**config.mk**
```make
export PLATFORM = ihp-sg13g2
export DESIGN_NAME = sv_range_classifier
export DESIGN_NICKNAME = d
export VERILOG_FILES = /design/src/rtl/sv_range_classifier.sv
export SDC_FILE = /design/constraint.sdc
export NUM_CORES = 1
export LEC_CHECK = 0
export ABC_AREA = 1
export BUFFER_PORTS_ARGS = -buffer_cell sg13g2_buf_2
export CORE_MARGIN = 18
export CORE_UTILIZATION = 48
export DETAILED_ROUTE_END_ITERATION = 10
export PLACE_DENSITY = 0.72
export SYNTH_ARGS = -nofsm -noshare
export SYNTH_HDL_FRONTEND = slang
export SYNTH_SLANG_ARGS = --single-unit
```
**constraint.sdc**
```tcl
create_clock -name clk -period 1.2 [get_ports clk]
set_input_delay 0.24 -clock clk [delete_from_list [all_inputs] [get_ports clk]]
set_output_delay 0.24 -clock clk [all_outputs]
set_load 0.03 [all_outputs]
```
**src/rtl/sv_range_classifier.sv**
```systemverilog
// sv_range_classifier
//   Streaming classifier. Each accepted word is tested against NUM_RANGES
//   run-time programmable inclusive windows [lo:hi]. The word, its per-window
//   hit vector, an any-hit flag and the lowest hitting index are captured into
//   a single output register behind a valid/ready handshake.
//
// Parameters
//   DATA_W      width of data words and window bounds (unsigned)
//   NUM_RANGES  number of windows (>=1)
//   CNT_W       width of each hit counter
//
// Ports
//   clk, rst                  rising-edge clock, synchronous active-high reset
//   cfg_we/idx/lo/hi/en       window table write port (idx >= NUM_RANGES ignored)
//   in_valid/in_ready/in_data input stream
//   out_valid/out_ready       output stream handshake
//   out_data                  classified word, passed through
//   out_hit_vec               bit i set when the word is inside enabled window i
//   out_any                   OR of out_hit_vec
//   out_first_idx             lowest set index of out_hit_vec, 0 when none
//   cnt_clr                   clear all hit counters
//   cnt_rd_idx/cnt_rd_val     combinational read of a registered hit counter
//
// Build option
//   RANGE_HIT_CNT_EN  defined: per-window saturating hit counters are built.
//                     undefined: no counters, cnt_rd_val reads 0.

module sv_range_classifier_win #(
  parameter int DATA_W = 8
) (
  input  logic [DATA_W-1:0] lo,
  input  logic [DATA_W-1:0] hi,
  input  logic              en,
  input  logic [DATA_W-1:0] data,
  output logic              hit
);
  // lo > hi can never satisfy both bounds, so such a window is simply empty.
  assign hit = en && (lo <= data) && (data <= hi);
endmodule

module sv_range_classifier #(
  parameter int DATA_W     = 8,
  parameter int NUM_RANGES = 4,
  parameter int CNT_W      = 16,
  localparam int IDX_W     = (NUM_RANGES > 1) ? $clog2(NUM_RANGES) : 1
) (
  input  logic                  clk,
  input  logic                  rst,
  input  logic                  cfg_we,
  input  logic [IDX_W-1:0]      cfg_idx,
  input  logic [DATA_W-1:0]     cfg_lo,
  input  logic [DATA_W-1:0]     cfg_hi,
  input  logic                  cfg_en,
  input  logic                  in_valid,
  input  logic [DATA_W-1:0]     in_data,
  output logic                  in_ready,
  output logic                  out_valid,
  input  logic                  out_ready,
  output logic [DATA_W-1:0]     out_data,
  output logic [NUM_RANGES-1:0] out_hit_vec,
  output logic                  out_any,
  output logic [IDX_W-1:0]      out_first_idx,
  input  logic                  cnt_clr,
  input  logic [IDX_W-1:0]      cnt_rd_idx,
  output logic [CNT_W-1:0]      cnt_rd_val
);

  typedef struct packed {
    logic              en;
    logic [DATA_W-1:0] lo;
    logic [DATA_W-1:0] hi;
  } win_t;

  typedef struct packed {
    logic [DATA_W-1:0]     data;
    logic [NUM_RANGES-1:0] hit_vec;
    logic                  any;
    logic [IDX_W-1:0]      first_idx;
  } res_t;

  win_t [NUM_RANGES-1:0] win_tbl;
  logic [NUM_RANGES-1:0] hit;
  logic [IDX_W-1:0]      first_idx;
  logic                  in_xfer;
  res_t                  res_q;

  assign in_ready = !out_valid || out_ready;
  assign in_xfer  = in_valid && in_ready;

  // Window table. Indices with no matching window never compare equal, so
  // out-of-range writes drop out without an explicit bound check.
  always_ff @(posedge clk) begin
    if (rst) begin
      win_tbl <= '0;
    end else begin
      for (int i = 0; i < NUM_RANGES; i++)
        if (cfg_we && cfg_idx == IDX_W'(i))
          win_tbl[i] <= '{en: cfg_en, lo: cfg_lo, hi: cfg_hi};
    end
  end

  for (genvar g = 0; g < NUM_RANGES; g++) begin : g_win
    sv_range_classifier_win #(.DATA_W(DATA_W)) u_win (
      .lo   (win_tbl[g].lo),
      .hi   (win_tbl[g].hi),
      .en   (win_tbl[g].en),
      .data (in_data),
      .hit  (hit[g])
    );
  end

  // Priority encoder: scanning downward leaves the lowest hit index last.
  always_comb begin
    first_idx = '0;
    for (int i = NUM_RANGES - 1; i >= 0; i--)
      if (hit[i]) first_idx = IDX_W'(i);
  end

  // Single output stage; a new word may replace the current one in the same
  // cycle it is taken downstream.
  always_ff @(posedge clk) begin
    if (rst) begin
      out_valid <= 1'b0;
      res_q     <= '0;
    end else if (in_xfer) begin
      out_valid <= 1'b1;
      res_q     <= '{data: in_data, hit_vec: hit, any: |hit, first_idx: first_idx};
    end else if (out_ready) begin
      out_valid <= 1'b0;
    end
  end

  assign out_data      = res_q.data;
  assign out_hit_vec   = res_q.hit_vec;
  assign out_any       = res_q.any;
  assign out_first_idx = res_q.first_idx;

`ifdef RANGE_HIT_CNT_EN
  logic [NUM_RANGES-1:0][CNT_W-1:0] hit_cnt;

  // Clear takes priority over a coincident hit; counts stick at all-ones.
  always_ff @(posedge clk) begin
    if (rst || cnt_clr) begin
      hit_cnt <= '0;
    end else begin
      for (int i = 0; i < NUM_RANGES; i++)
        if (in_xfer && hit[i] && hit_cnt[i] != '1)
          hit_cnt[i] <= hit_cnt[i] + CNT_W'(1);
    end
  end

  always_comb begin
    cnt_rd_val = '0;
    for (int i = 0; i < NUM_RANGES; i++)
      if (cnt_rd_idx == IDX_W'(i)) cnt_rd_val = hit_cnt[i];
  end
`else
  logic unused_cnt_in;
  assign unused_cnt_in = ^{cnt_clr, cnt_rd_idx};
  assign cnt_rd_val    = '0;
`endif

endmodule

```
==> key figures, run 1 <==
Finish
  • Share of cells above drive strength 1: 0.184
  • Utilization after layout: 0.610
  • Nets: 887
  • N_diodes: 0
  • Area Growth Syn to Fin: 23.8%
  • Fin area: 10,900 um^2
  • Post-Layout Cell Count: 862

STA
  • PnR worst setup slack: -0.0272 ns
  • Max Fclk: 815 MHz
  • Max-fanout violation count: 1
  • Endpoints failing setup: 2
  • Worst-Margin Slew: 0.195 ns
  • RSZ-0062 raised after global routing: yes
  • Hold Violations, Final: 0
  • Minimum clock period: 1.23 ns
  • Slew margin rel.: 0.922
  • Final Cycle Share: 1.02
  • Final setup skew: 0.00314 ns
  • Max-slew violations: 0

Setup path
  • Crit Path Max Fanout: 3
  • Critical Path Start Type: flip-flop
  • Worst EP required: 1.42 ns
  • Crit Path Class: reg -> reg
  • Crit path capture type: flip-flop
  • Reg2reg start: win_tbl[49]
  • R2r setup slk: -0.03 ns
  • R2R cell count: 12
  • Crit path DAT: 1.45 ns
  • Reg-to-Reg End: out_first_idx[0]

Floorplan
  • Die height: 171 um
  • Starting Density: 0.493
  • FP Rows: 35
  • Die area: 29,400 um^2
  • DIE WIDTH: 171 um
  • Area of the core: 17,800 um^2
  • Top Ports: 68
  • Tapcells: 0

Clocking
  • Worst skew pair latency: 0.34 ns
  • Sink Count: 84
  • Clock buffer depth: 2
  • CTS tree: built
  • # H-tree levels: 4
  • TritonCTS Buffers: 17
  • Root buffer cell: buf_4
  • Clock-pin slew on the worst setup and hold paths: 0.04 ns

Status
  • Failing checks: fanout limit, setup timing
  • Outcome: complete, but fails checks

Route
  • DRC: 0
  • Wire per inst: 20.2 um
  • Vias per std cell: 5.26
  • Remaining antenna violation count: 0
  • Metal2 WL: 9.15 mm
  • Initial DRC Count: 307
  • Vias: 4,532
  • Routed wl Metal3: 7.60 mm
  • Detailed Routing Iterations Pass 1: 5
  • Metal4 Wirelength: 688 um
  • Drt total wl: 17.4 mm

Logic synthesis
  • Register area share after synthesis: 0.468
  • Yosys top cell area share: 0.468
  • Post-synth top area cell: dfrbpq_1
  • Main area contributors after synthesis: dfrbpq_1, o21ai_1, a21oi_1, nand2_1, inv_1
  • Synth cell types: 29
  • Most frequently used flop master after synthesis: dfrbpq_1
  • Warnings, synthesis: 1
  • Commonest cells in the synthesized netlist: nand2_1, o21ai_1, a21oi_1, inv_1, dfrbpq_1
  • Cell count after synthesis: 625
  • Syn Area/Cell: 14.1 um^2
  • Count leader, synth: nand2_1
  • Mapped Area: 8790 um^2
  • Synthesis-stage register bit count: 84

GRT
  • Initial antenna violation count: 0
  • Largest net degree at the start of global routing: 17
  • Metal2 GRT Util: 0.213
  • Grt Metal4 use: 0
  • Total overflow reported by the global router: 0
  • First-pass GRT wire length: 28.1 mm
  • Vias in the first global route: 4,541
  • Metal3 GRT Util: 0.131
  • GR Util All Layers: 0.0838
  • Most Crowded Layer GR: Metal2

Place
  • Placed cell count: 825
  • Detail Placement HPWL: 14.0 mm
  • Post-Place Cell Area: 10,200 um^2
  • GP Congestion: 0.480
  • Port Buffer Count: 48

Hold path
  • Hold_sp: rst
  • Hold Path Sink: out_first_idx[0]
  • Worst Hold Class: in -> reg
  • WHS Path Cells: 2

Power and ir drop
  • Pwr/cell area: 601 nW/um^2
  • Maximum vdd drop: 16,100 uV
  • Total power: 6.54 mW
  • P_leak: 491 nW

Job
  • Max Cap Violations: 0
==> worst max path at each step <==
stage                           start                to  cells after the start
after detailed placement   in_data[6]  out_first_idx[0]                     11
after CTS                 win_tbl[49]  out_first_idx[0]                     12
after global routing      win_tbl[49]  out_first_idx[0]                     12
after global placement     in_data[7]  out_first_idx[0]                     14
final                     win_tbl[49]  out_first_idx[0]                     12
after floorplan            in_data[3]  out_first_idx[0]                     14
==> cell type report <==
cell class / instances / area (um^2)
Inverter: 93 / 595
Multi-Input combinational cell: 393 / 3550
Clock buffer: 17 / 392
Clock inverter: 12 / 65.3
Tie cell: 100 / 726
Timing Repair Buffer: 163 / 1430
Fill cell: 976 / 6960
Sequential cell: 84 / 4130
==> state kept, by name (all words and copies together) (netlist names) <==
| name | cells |
|---|---|
| out_hit_vec | 4 |
| win_tbl | 68 |
| out_first_idx | 2 |
| out_data | 8 |
| out_valid | 1 |
| out_any | 1 |
==> critical path: stages, from the launching register on <==
cell and delay (ns):
dfrbpq_2 0.19, inv_2 0.03, nor2_2 0.03, nor2_2 0.05, nand3_1 0.13, nor2_2 0.10
nand3_1 0.12, nand2_1 0.06, nand3_1 0.18, nand2_2 0.06, nand2_1 0.05, nand3_1 0.06
a21oi_2 0.06
==> cells in the final DEF, fill, tap and decap left out <==
cell type,instances
a22oi_1,22
nand2b_1,5
buf_1,89
inv_8,5
buf_4,3
xor2_1,3
a21oi_2,7
and2_1,1
a21oi_1,86
inv_1,90
and3_1,2
nor3_2,1
nand2b_2,1
tielo,16
nand3_1,10
nor2_1,29
buf_2,65
nand2_1,87
nor2b_1,4
buf_8,23
o21ai_1,95
xnor2_1,2
dfrbpq_1,77
dfrbpq_2,7
tiehi,84
nand2_2,25
inv_4,2
nand4_1,1
nor2_2,12
inv_2,8
==> report_power, final <==
group | total [mW] | switching [mW] | internal, mW
sequential | 4.02 | 0.0548 | 3.96
combinational | 0.709 | 0.454 | 0.255
clock | 1.82 | 0.779 | 1.04
==> logic make-up (layout without fill, tap and decap cells) <==
kind of cell / Yosys count / in the layout / share of synthesized area
DFF: 84 / 84 / 0.468
AOI/OAI and AO/OA: 210 / 210 / 0.223
and+or+nand+nor: 178 / 178 / 0.161
xor gates and xnor gates: 5 / 5 / 0.00826
other: 2 / 100 / 0.00165
buffers and inverters: 146 / 285 / 0.138
==> routing by layer <==
| layer | part of all wire | vias to the layer above |
|---|---|---|
| Metal2 | 0.52 | 1966 |
| Metal3 | 0.44 | 120 |
| Metal5 | 0 | - |
| Metal4 | 0.039 | 0 |
| Metal1 | - | 2446 |
==> metrics by stage <==
step	setup TNS (ns)	setup WS (ns)	hold slack (ns)
floorplan	0	0.0309	0.266
global placement	-1.23	-0.234	0.280
detailed placement	-1.47	-0.271	0.284
CTS	-0.0348	-0.0312	0.0265
global route	-0.379	-0.124	0.0181
finish	-0.0468	-0.0272	0.0400
==> repair_timing <==
item | 4_1_cts | 5_1_grt
pin swaps | 8 | 25
endpoints found under the setup margin | 3 | 7
setup buffers | 1 | 9
hold buffers | 0 | 0
endpoints found under the hold margin | 0 | 0
resized for setup | 9 | 32
Power figures use the tool's default switching activity.
==> run 2: changes to the inputs <==
CORE_UTILIZATION = 53   (was 48)
PLACE_DENSITY = 0.79   (was 0.72)
==> run 2 against run 1 <==
Compared with the run above: the flow still finishes with violations (fanout limit, setup timing); largest power group unchanged; critical path depth increased by 2; first-iteration DRC count decreased by 2.9%; final area decreased by 0.47%; flip-flop and latch count unchanged.
==> key figures, run 2 (synthesized netlist as in run 1, its figures left out) <==
Status
  • Outcome: complete, but fails checks
  • Failing checks: fanout limit, setup timing

Route
  • Vias per std cell: 5.39 (+2.5%)
  • Remaining antenna violation count: 0 (unchanged)
  • Routed wl Metal3: 7.67 mm (+0.87%)
  • Vias: 4,614 (+1.8%)
  • Metal2 WL: 9.69 mm (+5.9%)
  • Metal4 Wirelength: 653 um (-5.1%)
  • Wire per inst: 21.1 um (+4.1%)
  • Detailed Routing Iterations Pass 1: 4 (-1)
  • DRC: 0 (unchanged)
  • Initial DRC Count: 298 (-2.9%)
  • Drt total wl: 18.0 mm (+3.4%)

Power and ir drop
  • P_leak: 379 nW (-23%)
  • Sw Pwr: 1.28 mW (-1.0%)
  • Clk pwr share: 0.275 (-0.003)
  • Maximum vdd drop: 13,200 uV (-18%)
  • Pwr/cell area: 602 nW/um^2 (+0.17%)
  • Gate power share: 0.109 (about the same)
  • Pint: 5.25 mW (-0.11%)
  • Sw Ratio: 0.195 (-0.00147)
  • Total power: 6.52 mW (-0.30%)
  • Sequential share of power: 0.616 (+0.002)

Finish
  • N_diodes: 0 (unchanged)
  • Share of cells above drive strength 1: 0.187 (+0.00246)
  • Fill cells: 822 (-16%)
  • Commonest non-fill, non-tap cell in the layout: o21ai_1
  • Most flop-heavy register: win_tbl
  • Fin area: 10,800 um^2 (-0.47%)
  • Utilization after layout: 0.678 (+0.0677)
  • Nets: 881 (-0.68%)
  • Area Growth Syn to Fin: 23.2%
  • Most frequent cells in the layout: o21ai_1, inv_1, a21oi_1, buf_1, tiehi
  • Post-Layout Cell Count: 856 (-0.70%)
  • Max reg flops: 68 (unchanged)

GRT
  • GR Util All Layers: 0.0936 (+0.00980)
  • Vias in the first global route: 4,614 (+1.6%)
  • Total overflow reported by the global router: 0 (unchanged)
  • First-pass GRT wire length: 28.9 mm (+2.8%)
  • Initial antenna violation count: 0 (unchanged)
  • Largest net degree at the start of global routing: 17 (unchanged)

Setup path
  • Crit path capture type: flip-flop
  • Crit path DAT: 1.49 ns (+0.04 ns)
  • Reg2reg start: win_tbl[49]
  • Critical Path Start Type: flip-flop
  • Reg-to-Reg End: out_first_idx[0]
  • Crit Path Class: reg -> reg
  • Worst EP required: 1.42 ns (about the same)
  • R2r setup slk: -0.07 ns (-0.04 ns)
  • R2R cell count: 14 (+2)
  • Crit Path Max Fanout: 3 (unchanged)

STA
  • Max Fclk: 787 MHz (-3.5%)
  • Final setup skew: 0.00299 ns (-0.000146 ns)
  • PnR worst setup slack: -0.0711 ns (-0.0439 ns)
  • Final TNS setup: -0.216 ns (-0.170 ns)
  • Minimum clock period: 1.27 ns (+0.0439 ns)
  • Max-fanout violation count: 1 (unchanged)
  • RSZ-0062 raised after global routing: yes
  • Worst-Margin Slew: 0.236 ns (+0.0409 ns)
  • Slew margin rel.: 0.906 (-0.0163)
  • Hold_ws: 0.0434 ns (+0.00335 ns)
  • Final Cycle Share: 1.06 (+0.0366)
  • Endpoints failing setup: 5 (+3)
  • Max-slew violations: 0 (unchanged)
  • Hold Violations, Final: 0 (unchanged)

Clocking
  • Clock-pin slew on the worst setup and hold paths: 0.04 ns (about the same)
  • Root buffer cell: buf_4
  • Clock buffer depth: 2 (unchanged)
  • Sink Count: 84 (unchanged)
  • TritonCTS Buffers: 17 (unchanged)
  • CTS tree: built
  • # H-tree levels: 4 (unchanged)
  • Worst skew pair latency: 0.33 ns (about the same)

Hold path
  • Hold_sp: rst
  • Worst Hold Class: in -> reg
  • Hold Path Sink: out_first_idx[0]
  • WHS Path Cells: 2 (unchanged)

Place
  • GP Congestion: 0.479 (-0.21%)
  • Placed cell count: 817 (-0.97%)
  • Detail Placement HPWL: 14.1 mm (+0.92%)
  • Port Buffer Count: 48 (unchanged)
  • Post-Place Worst Slack: -0.254 ns (+0.0177 ns)
  • Post-Place Cell Area: 10,200 um^2 (-0.83%)

Floorplan
  • FP Rows: 33 (-5.7%)
  • Top Ports: 68 (unchanged)
  • Starting Density: 0.550 (+0.0573)
  • Area of the core: 16,000 um^2 (-10%)
  • Tapcells: 0 (unchanged)
  • Die area: 27,200 um^2 (-7.5%)
  • DIE WIDTH: 165 um (-3.8%)
  • Die height: 165 um (-3.8%)

Job
  • Max Cap Violations: 0 (unchanged)
[run 2: cell count changes in the layout (fill, tap and decap cells not counted), sizes merged]
cell,previous run,this run
buf,180,174
[run 2: how the worst max path moves through the flow]
stage,slack (ns),cells after the start,from,endpoint
finish,-0.07,14,win_tbl[49],out_first_idx[0]
global placement,-0.21,10,in_data[6],out_first_idx[0]
floorplan,0.03,14,in_data[3],out_first_idx[0]
CTS,-0.03,11,win_tbl[24],out_first_idx[0]
detailed placement,-0.25,11,in_data[6],out_first_idx[0]
global route,-0.17,14,win_tbl[49],out_first_idx[0]
[run 2: area by class of cell]
class                      instances  area (um^2)  share of cell area
clock buffer                      17          392              0.0362
clock inverter                    12         65.3             0.00603
inverter                          93          588              0.0543
multi-input combinational        393         3570               0.330
sequential                        84         4120               0.381
tie                              100          726              0.0670
timing repair buffer             157         1370               0.126
[run 2: critical path, cell delays in order (launching register included)]
cell	delay, ns
dfrbpq_2	0.19
inv_2	0.04
nor2_2	0.04
nor2_2	0.06
nand3_1	0.13
nor2_2	0.12
nand2_1	0.07
nand2_1	0.05
nand2_2	0.05
nand3_1	0.05
buf_4	0.10
nand2_2	0.05
nand2_2	0.04
nand3_1	0.09
a21oi_2	0.08
[run 2: power by group through the flow]
stage	Combinational [mW]	Sequential [mW]	Clock (mW)
finish	0.713	4.02	1.79
global route	0.799	4.03	1.94
CTS	0.680	4.02	1.83
detailed placement	0.669	4.05	0
global placement	0.641	4.05	0
floorplan	0.446	4.07	0
[run 2: routing by layer]
metal,track usage,vias to the layer above,share of wire
Metal5,0,-,0.0012
Metal4,0.00271,3,0.036
Metal3,0.143,119,0.43
Metal2,0.240,2066,0.54
Metal1,-,2426,-
[run 2: what timing repair did]
item	4_1_cts	5_1_grt
setup endpoints to repair	4	7
hold buffers	0	0
cloned	0	0
setup buffers	6	6
resized for setup	10	33
pin swaps	9	21
==> run 3: changes to the inputs <==
--- a/config.mk
+++ b/config.mk
@@ -10,5 +10,5 @@
 export CORE_MARGIN = 18
-export CORE_UTILIZATION = 53
+export CORE_UTILIZATION = 50
 export DETAILED_ROUTE_END_ITERATION = 10
-export PLACE_DENSITY = 0.79
+export PLACE_DENSITY = 0.75
 export SYNTH_ARGS = -nofsm -noshare
==> constraint.sdc (replaced) <==
create_clock -name clk -period 1.2 [get_ports clk]
set_input_delay 0.12 -clock clk [delete_from_list [all_inputs] [get_ports clk]]
set_output_delay 0.12 -clock clk [all_outputs]
set_load 0.03 [all_outputs]
==> run 3 against run 2 <==
Compared with the run above: via count fell by 1.0%; sequential share of layout area fell by 0.94 points; register-to-register slack improved by 0.03 ns; non-clock buffer count rose by 12; critical path depth did not move; the run still ends with fanout limit, setup timing unresolved; largest power group unchanged; critical path type unchanged.
==> key figures, run 3 (synthesized netlist as in run 1, its figures left out) <==
Route
  • Wire per inst: 20.9 um (-0.91%)
  • Vias per std cell: 5.26 (-2.4%)
  • Drt total wl: 18.1 mm (+0.48%)
  • Vias: 4,566 (-1.0%)
  • Initial DRC Count: 255 (-14%)
  • Remaining antenna violation count: 0 (unchanged)
  • Detailed Routing Iterations Pass 1: 5 (+1)
  • DRC: 0 (unchanged)

Finish
  • Share of cells above drive strength 1: 0.183 (-0.00374)
  • Post-Layout Cell Count: 868 (+1.4%)
  • Most frequent cells in the layout: o21ai_1, inv_1, a21oi_1, tiehi, nand2_1
  • Max reg flops: 68 (unchanged)
  • Commonest non-fill, non-tap cell in the layout: o21ai_1
  • Area Growth Syn to Fin: 26.5%
  • Nets: 893 (+1.4%)
  • Utilization after layout: 0.655 (-0.0224)
  • Most flop-heavy register: win_tbl
  • N_diodes: 0 (unchanged)
  • Fin area: 11,100 um^2 (+2.6%)

Floorplan
  • Die area: 28,400 um^2 (+4.7%)
  • DIE WIDTH: 169 um (+2.3%)
  • Top Ports: 68 (unchanged)
  • Tapcells: 0 (unchanged)
  • Starting Density: 0.518 (-0.0317)
  • Area of the core: 17,000 um^2 (+6.1%)
  • Die height: 169 um (+2.3%)
  • FP Rows: 34 (+3.0%)

Setup path
  • Reg-to-Reg End: out_first_idx[0]
  • Worst path slowest cell: dfrbpq_2
  • R2r setup slk: -0.04 ns (+0.03 ns)
  • Critical Path Start Type: flip-flop
  • Crit path DAT: 1.46 ns (-0.03 ns)
  • Worst EP required: 1.42 ns (about the same)
  • Cell Chain, Critical Path: inv_2 > nor2_1 > a21oi_1 > nand2_2 > nor2_2 > nand2_2 > nand2_1 > nand2_1 > nand3_1 > buf_4 > nand2_1 > nand2_1 > nand3_1 > a21oi_2
  • Crit path top cell by count: nand2_1
  • Reg2reg start: win_tbl[41]
  • Worst path max stage delay: 0.19 ns (about the same)
  • Crit Path Class: reg -> reg
  • Crit Path Max Fanout: 3 (unchanged)
  • Crit path capture type: flip-flop
  • R2R cell count: 14 (unchanged)

Status
  • Outcome: complete, but fails checks
  • Failing checks: fanout limit, setup timing

Clocking
  • Sink Count: 84 (unchanged)
  • CTS tree: built
  • Root buffer cell: buf_4
  • Clock-pin slew on the worst setup and hold paths: 0.04 ns (about the same)
  • Clock buffer depth: 2 (unchanged)
  • # H-tree levels: 4 (unchanged)
  • TritonCTS Buffers: 17 (unchanged)
  • Worst skew pair latency: 0.34 ns (about the same)

Hold path
  • Hold Path Sink: out_data[5]
  • Worst Hold Class: in -> reg
  • WHS Path Cells: 3 (+1)
  • Hold_sp: in_data[5]

STA
  • Max-slew violations: 0 (unchanged)
  • Final Cycle Share: 1.04 (-0.0232)
  • Worst-Margin Slew: 0.199 ns (-0.0367 ns)
  • RSZ-0062 raised after global routing: yes
  • PnR worst setup slack: -0.0432 ns (+0.0279 ns)
  • Minimum clock period: 1.24 ns (-0.0279 ns)
  • Max Fclk: 804 MHz (+2.2%)
  • Slew margin rel.: 0.921 (+0.0146)
  • Hold_ws: 0.0504 ns (+0.00699 ns)
  • Hold Violations, Final: 0 (unchanged)
  • Max-fanout violation count: 1 (unchanged)
  • Endpoints failing setup: 3 (-2)
  • Final setup skew: 0.00427 ns (+0.00128 ns)

Place
  • Post-Place Worst Slack: -0.114 ns (+0.140 ns)
  • Post-Place Cell Area: 10,100 um^2 (-0.36%)
  • Detail Placement HPWL: 14.1 mm (-0.32%)
  • Port Buffer Count: 48 (unchanged)
  • GP Congestion: 0.468 (-2.2%)
  • Placed cell count: 811 (-0.73%)

GRT
  • GR Util All Layers: 0.0890 (-0.00457)
  • First-pass GRT wire length: 29.2 mm (+1.0%)
  • Initial antenna violation count: 0 (unchanged)
  • Total overflow reported by the global router: 0 (unchanged)
  • Largest net degree at the start of global routing: 17 (unchanged)
  • Vias in the first global route: 4,652 (+0.82%)

Power and ir drop
  • Sw Pwr: 1.30 mW (+2.0%)
  • Sequential share of power: 0.611 (-0.005)
  • P_leak: 427 nW (+13%)
  • Maximum vdd drop: 6700 uV (-49%)
  • Pwr/cell area: 592 nW/um^2 (-1.7%)
  • Clk pwr share: 0.276 (about the same)
  • Pint: 5.28 mW (+0.63%)
  • Sw Ratio: 0.198 (+0.00206)
  • Gate power share: 0.113 (+0.004)

Job
  • Max Cap Violations: 0 (unchanged)
run 3: changes by cell type in the layout (fill, tap and decap cells not counted), sizes merged:
cell         before  now
dlygate4sd3       0   20
buf             174  166
run 3: critical path: cells and delay by family (launching register included):
family                 cells  cell delay (ns)
AO/OA/AOI/OAI              2             0.19
buffers and inverters      2             0.14
flip-flops                 1             0.19
AND/OR/NAND/NOR           10             0.61
run 3: worst max path at each step:
| stage | from | endpoint |
|---|---|---|
| 3_3_place_gp | in_data[6] | out_first_idx[0] |
| 2_1_floorplan | out_valid | out_data[0] |
| 5_1_grt | win_tbl[39] | out_first_idx[0] |
| 4_1_cts | win_tbl[48] | out_first_idx[0] |
| 3_5_place_dp | in_data[2] | out_first_idx[1] |
| 6_report | win_tbl[41] | out_first_idx[0] |
run 3: cell type report:
| class | instances | area (um^2) |
|---|---|---|
| Timing Repair Buffer | 169 | 1640 |
| Multi-Input combinational cell | 393 | 3570 |
| Sequential cell | 84 | 4130 |
| Clock buffer | 17 | 392 |
| Tie cell | 100 | 726 |
| Fill cell | 877 | 5850 |
| Inverter | 93 | 597 |
| Clock inverter | 12 | 65.3 |
run 3: stage by stage:
step | power (mW) | setup TNS [ns]
floorplan | 4.51 | 0
global placement | 4.69 | -0.345
detailed placement | 4.72 | -0.556
CTS | 6.57 | -0.00115
global route | 6.83 | -0.442
finish | 6.58 | -0.0643
run 3: power groups by stage:
stage          registers (mW)  clock network (mW)  logic (mW)
6_report                 4.02                1.82       0.746
4_1_cts                  4.01                1.85       0.710
3_5_place_dp             4.05                   0       0.664
3_3_place_gp             4.05                   0       0.642
2_1_floorplan            4.07                   0       0.446
5_1_grt                  4.03                1.97       0.831
run 3: timing repair:
action,4_1_cts,5_1_grt
pin swaps,9,18
gates resized for setup,10,36
setup endpoints to repair,4,7
endpoints found under the hold margin,35,1
gates cloned,0,0
hold buffers,19,1
setup buffers,3,7
run 3: routing by layer:
| layer | routed length (um) | vias to the layer above | part of all wire | track usage |
|---|---|---|---|---|
| Metal1 | - | 2452 | - | - |
| Metal2 | 10100 | 2003 | 0.56 | 0.235 |
| Metal3 | 7480 | 111 | 0.41 | 0.132 |
| Metal4 | 574 | 0 | 0.032 | 0.00128 |
| Metal5 | 0 | - | 0 | 0 |
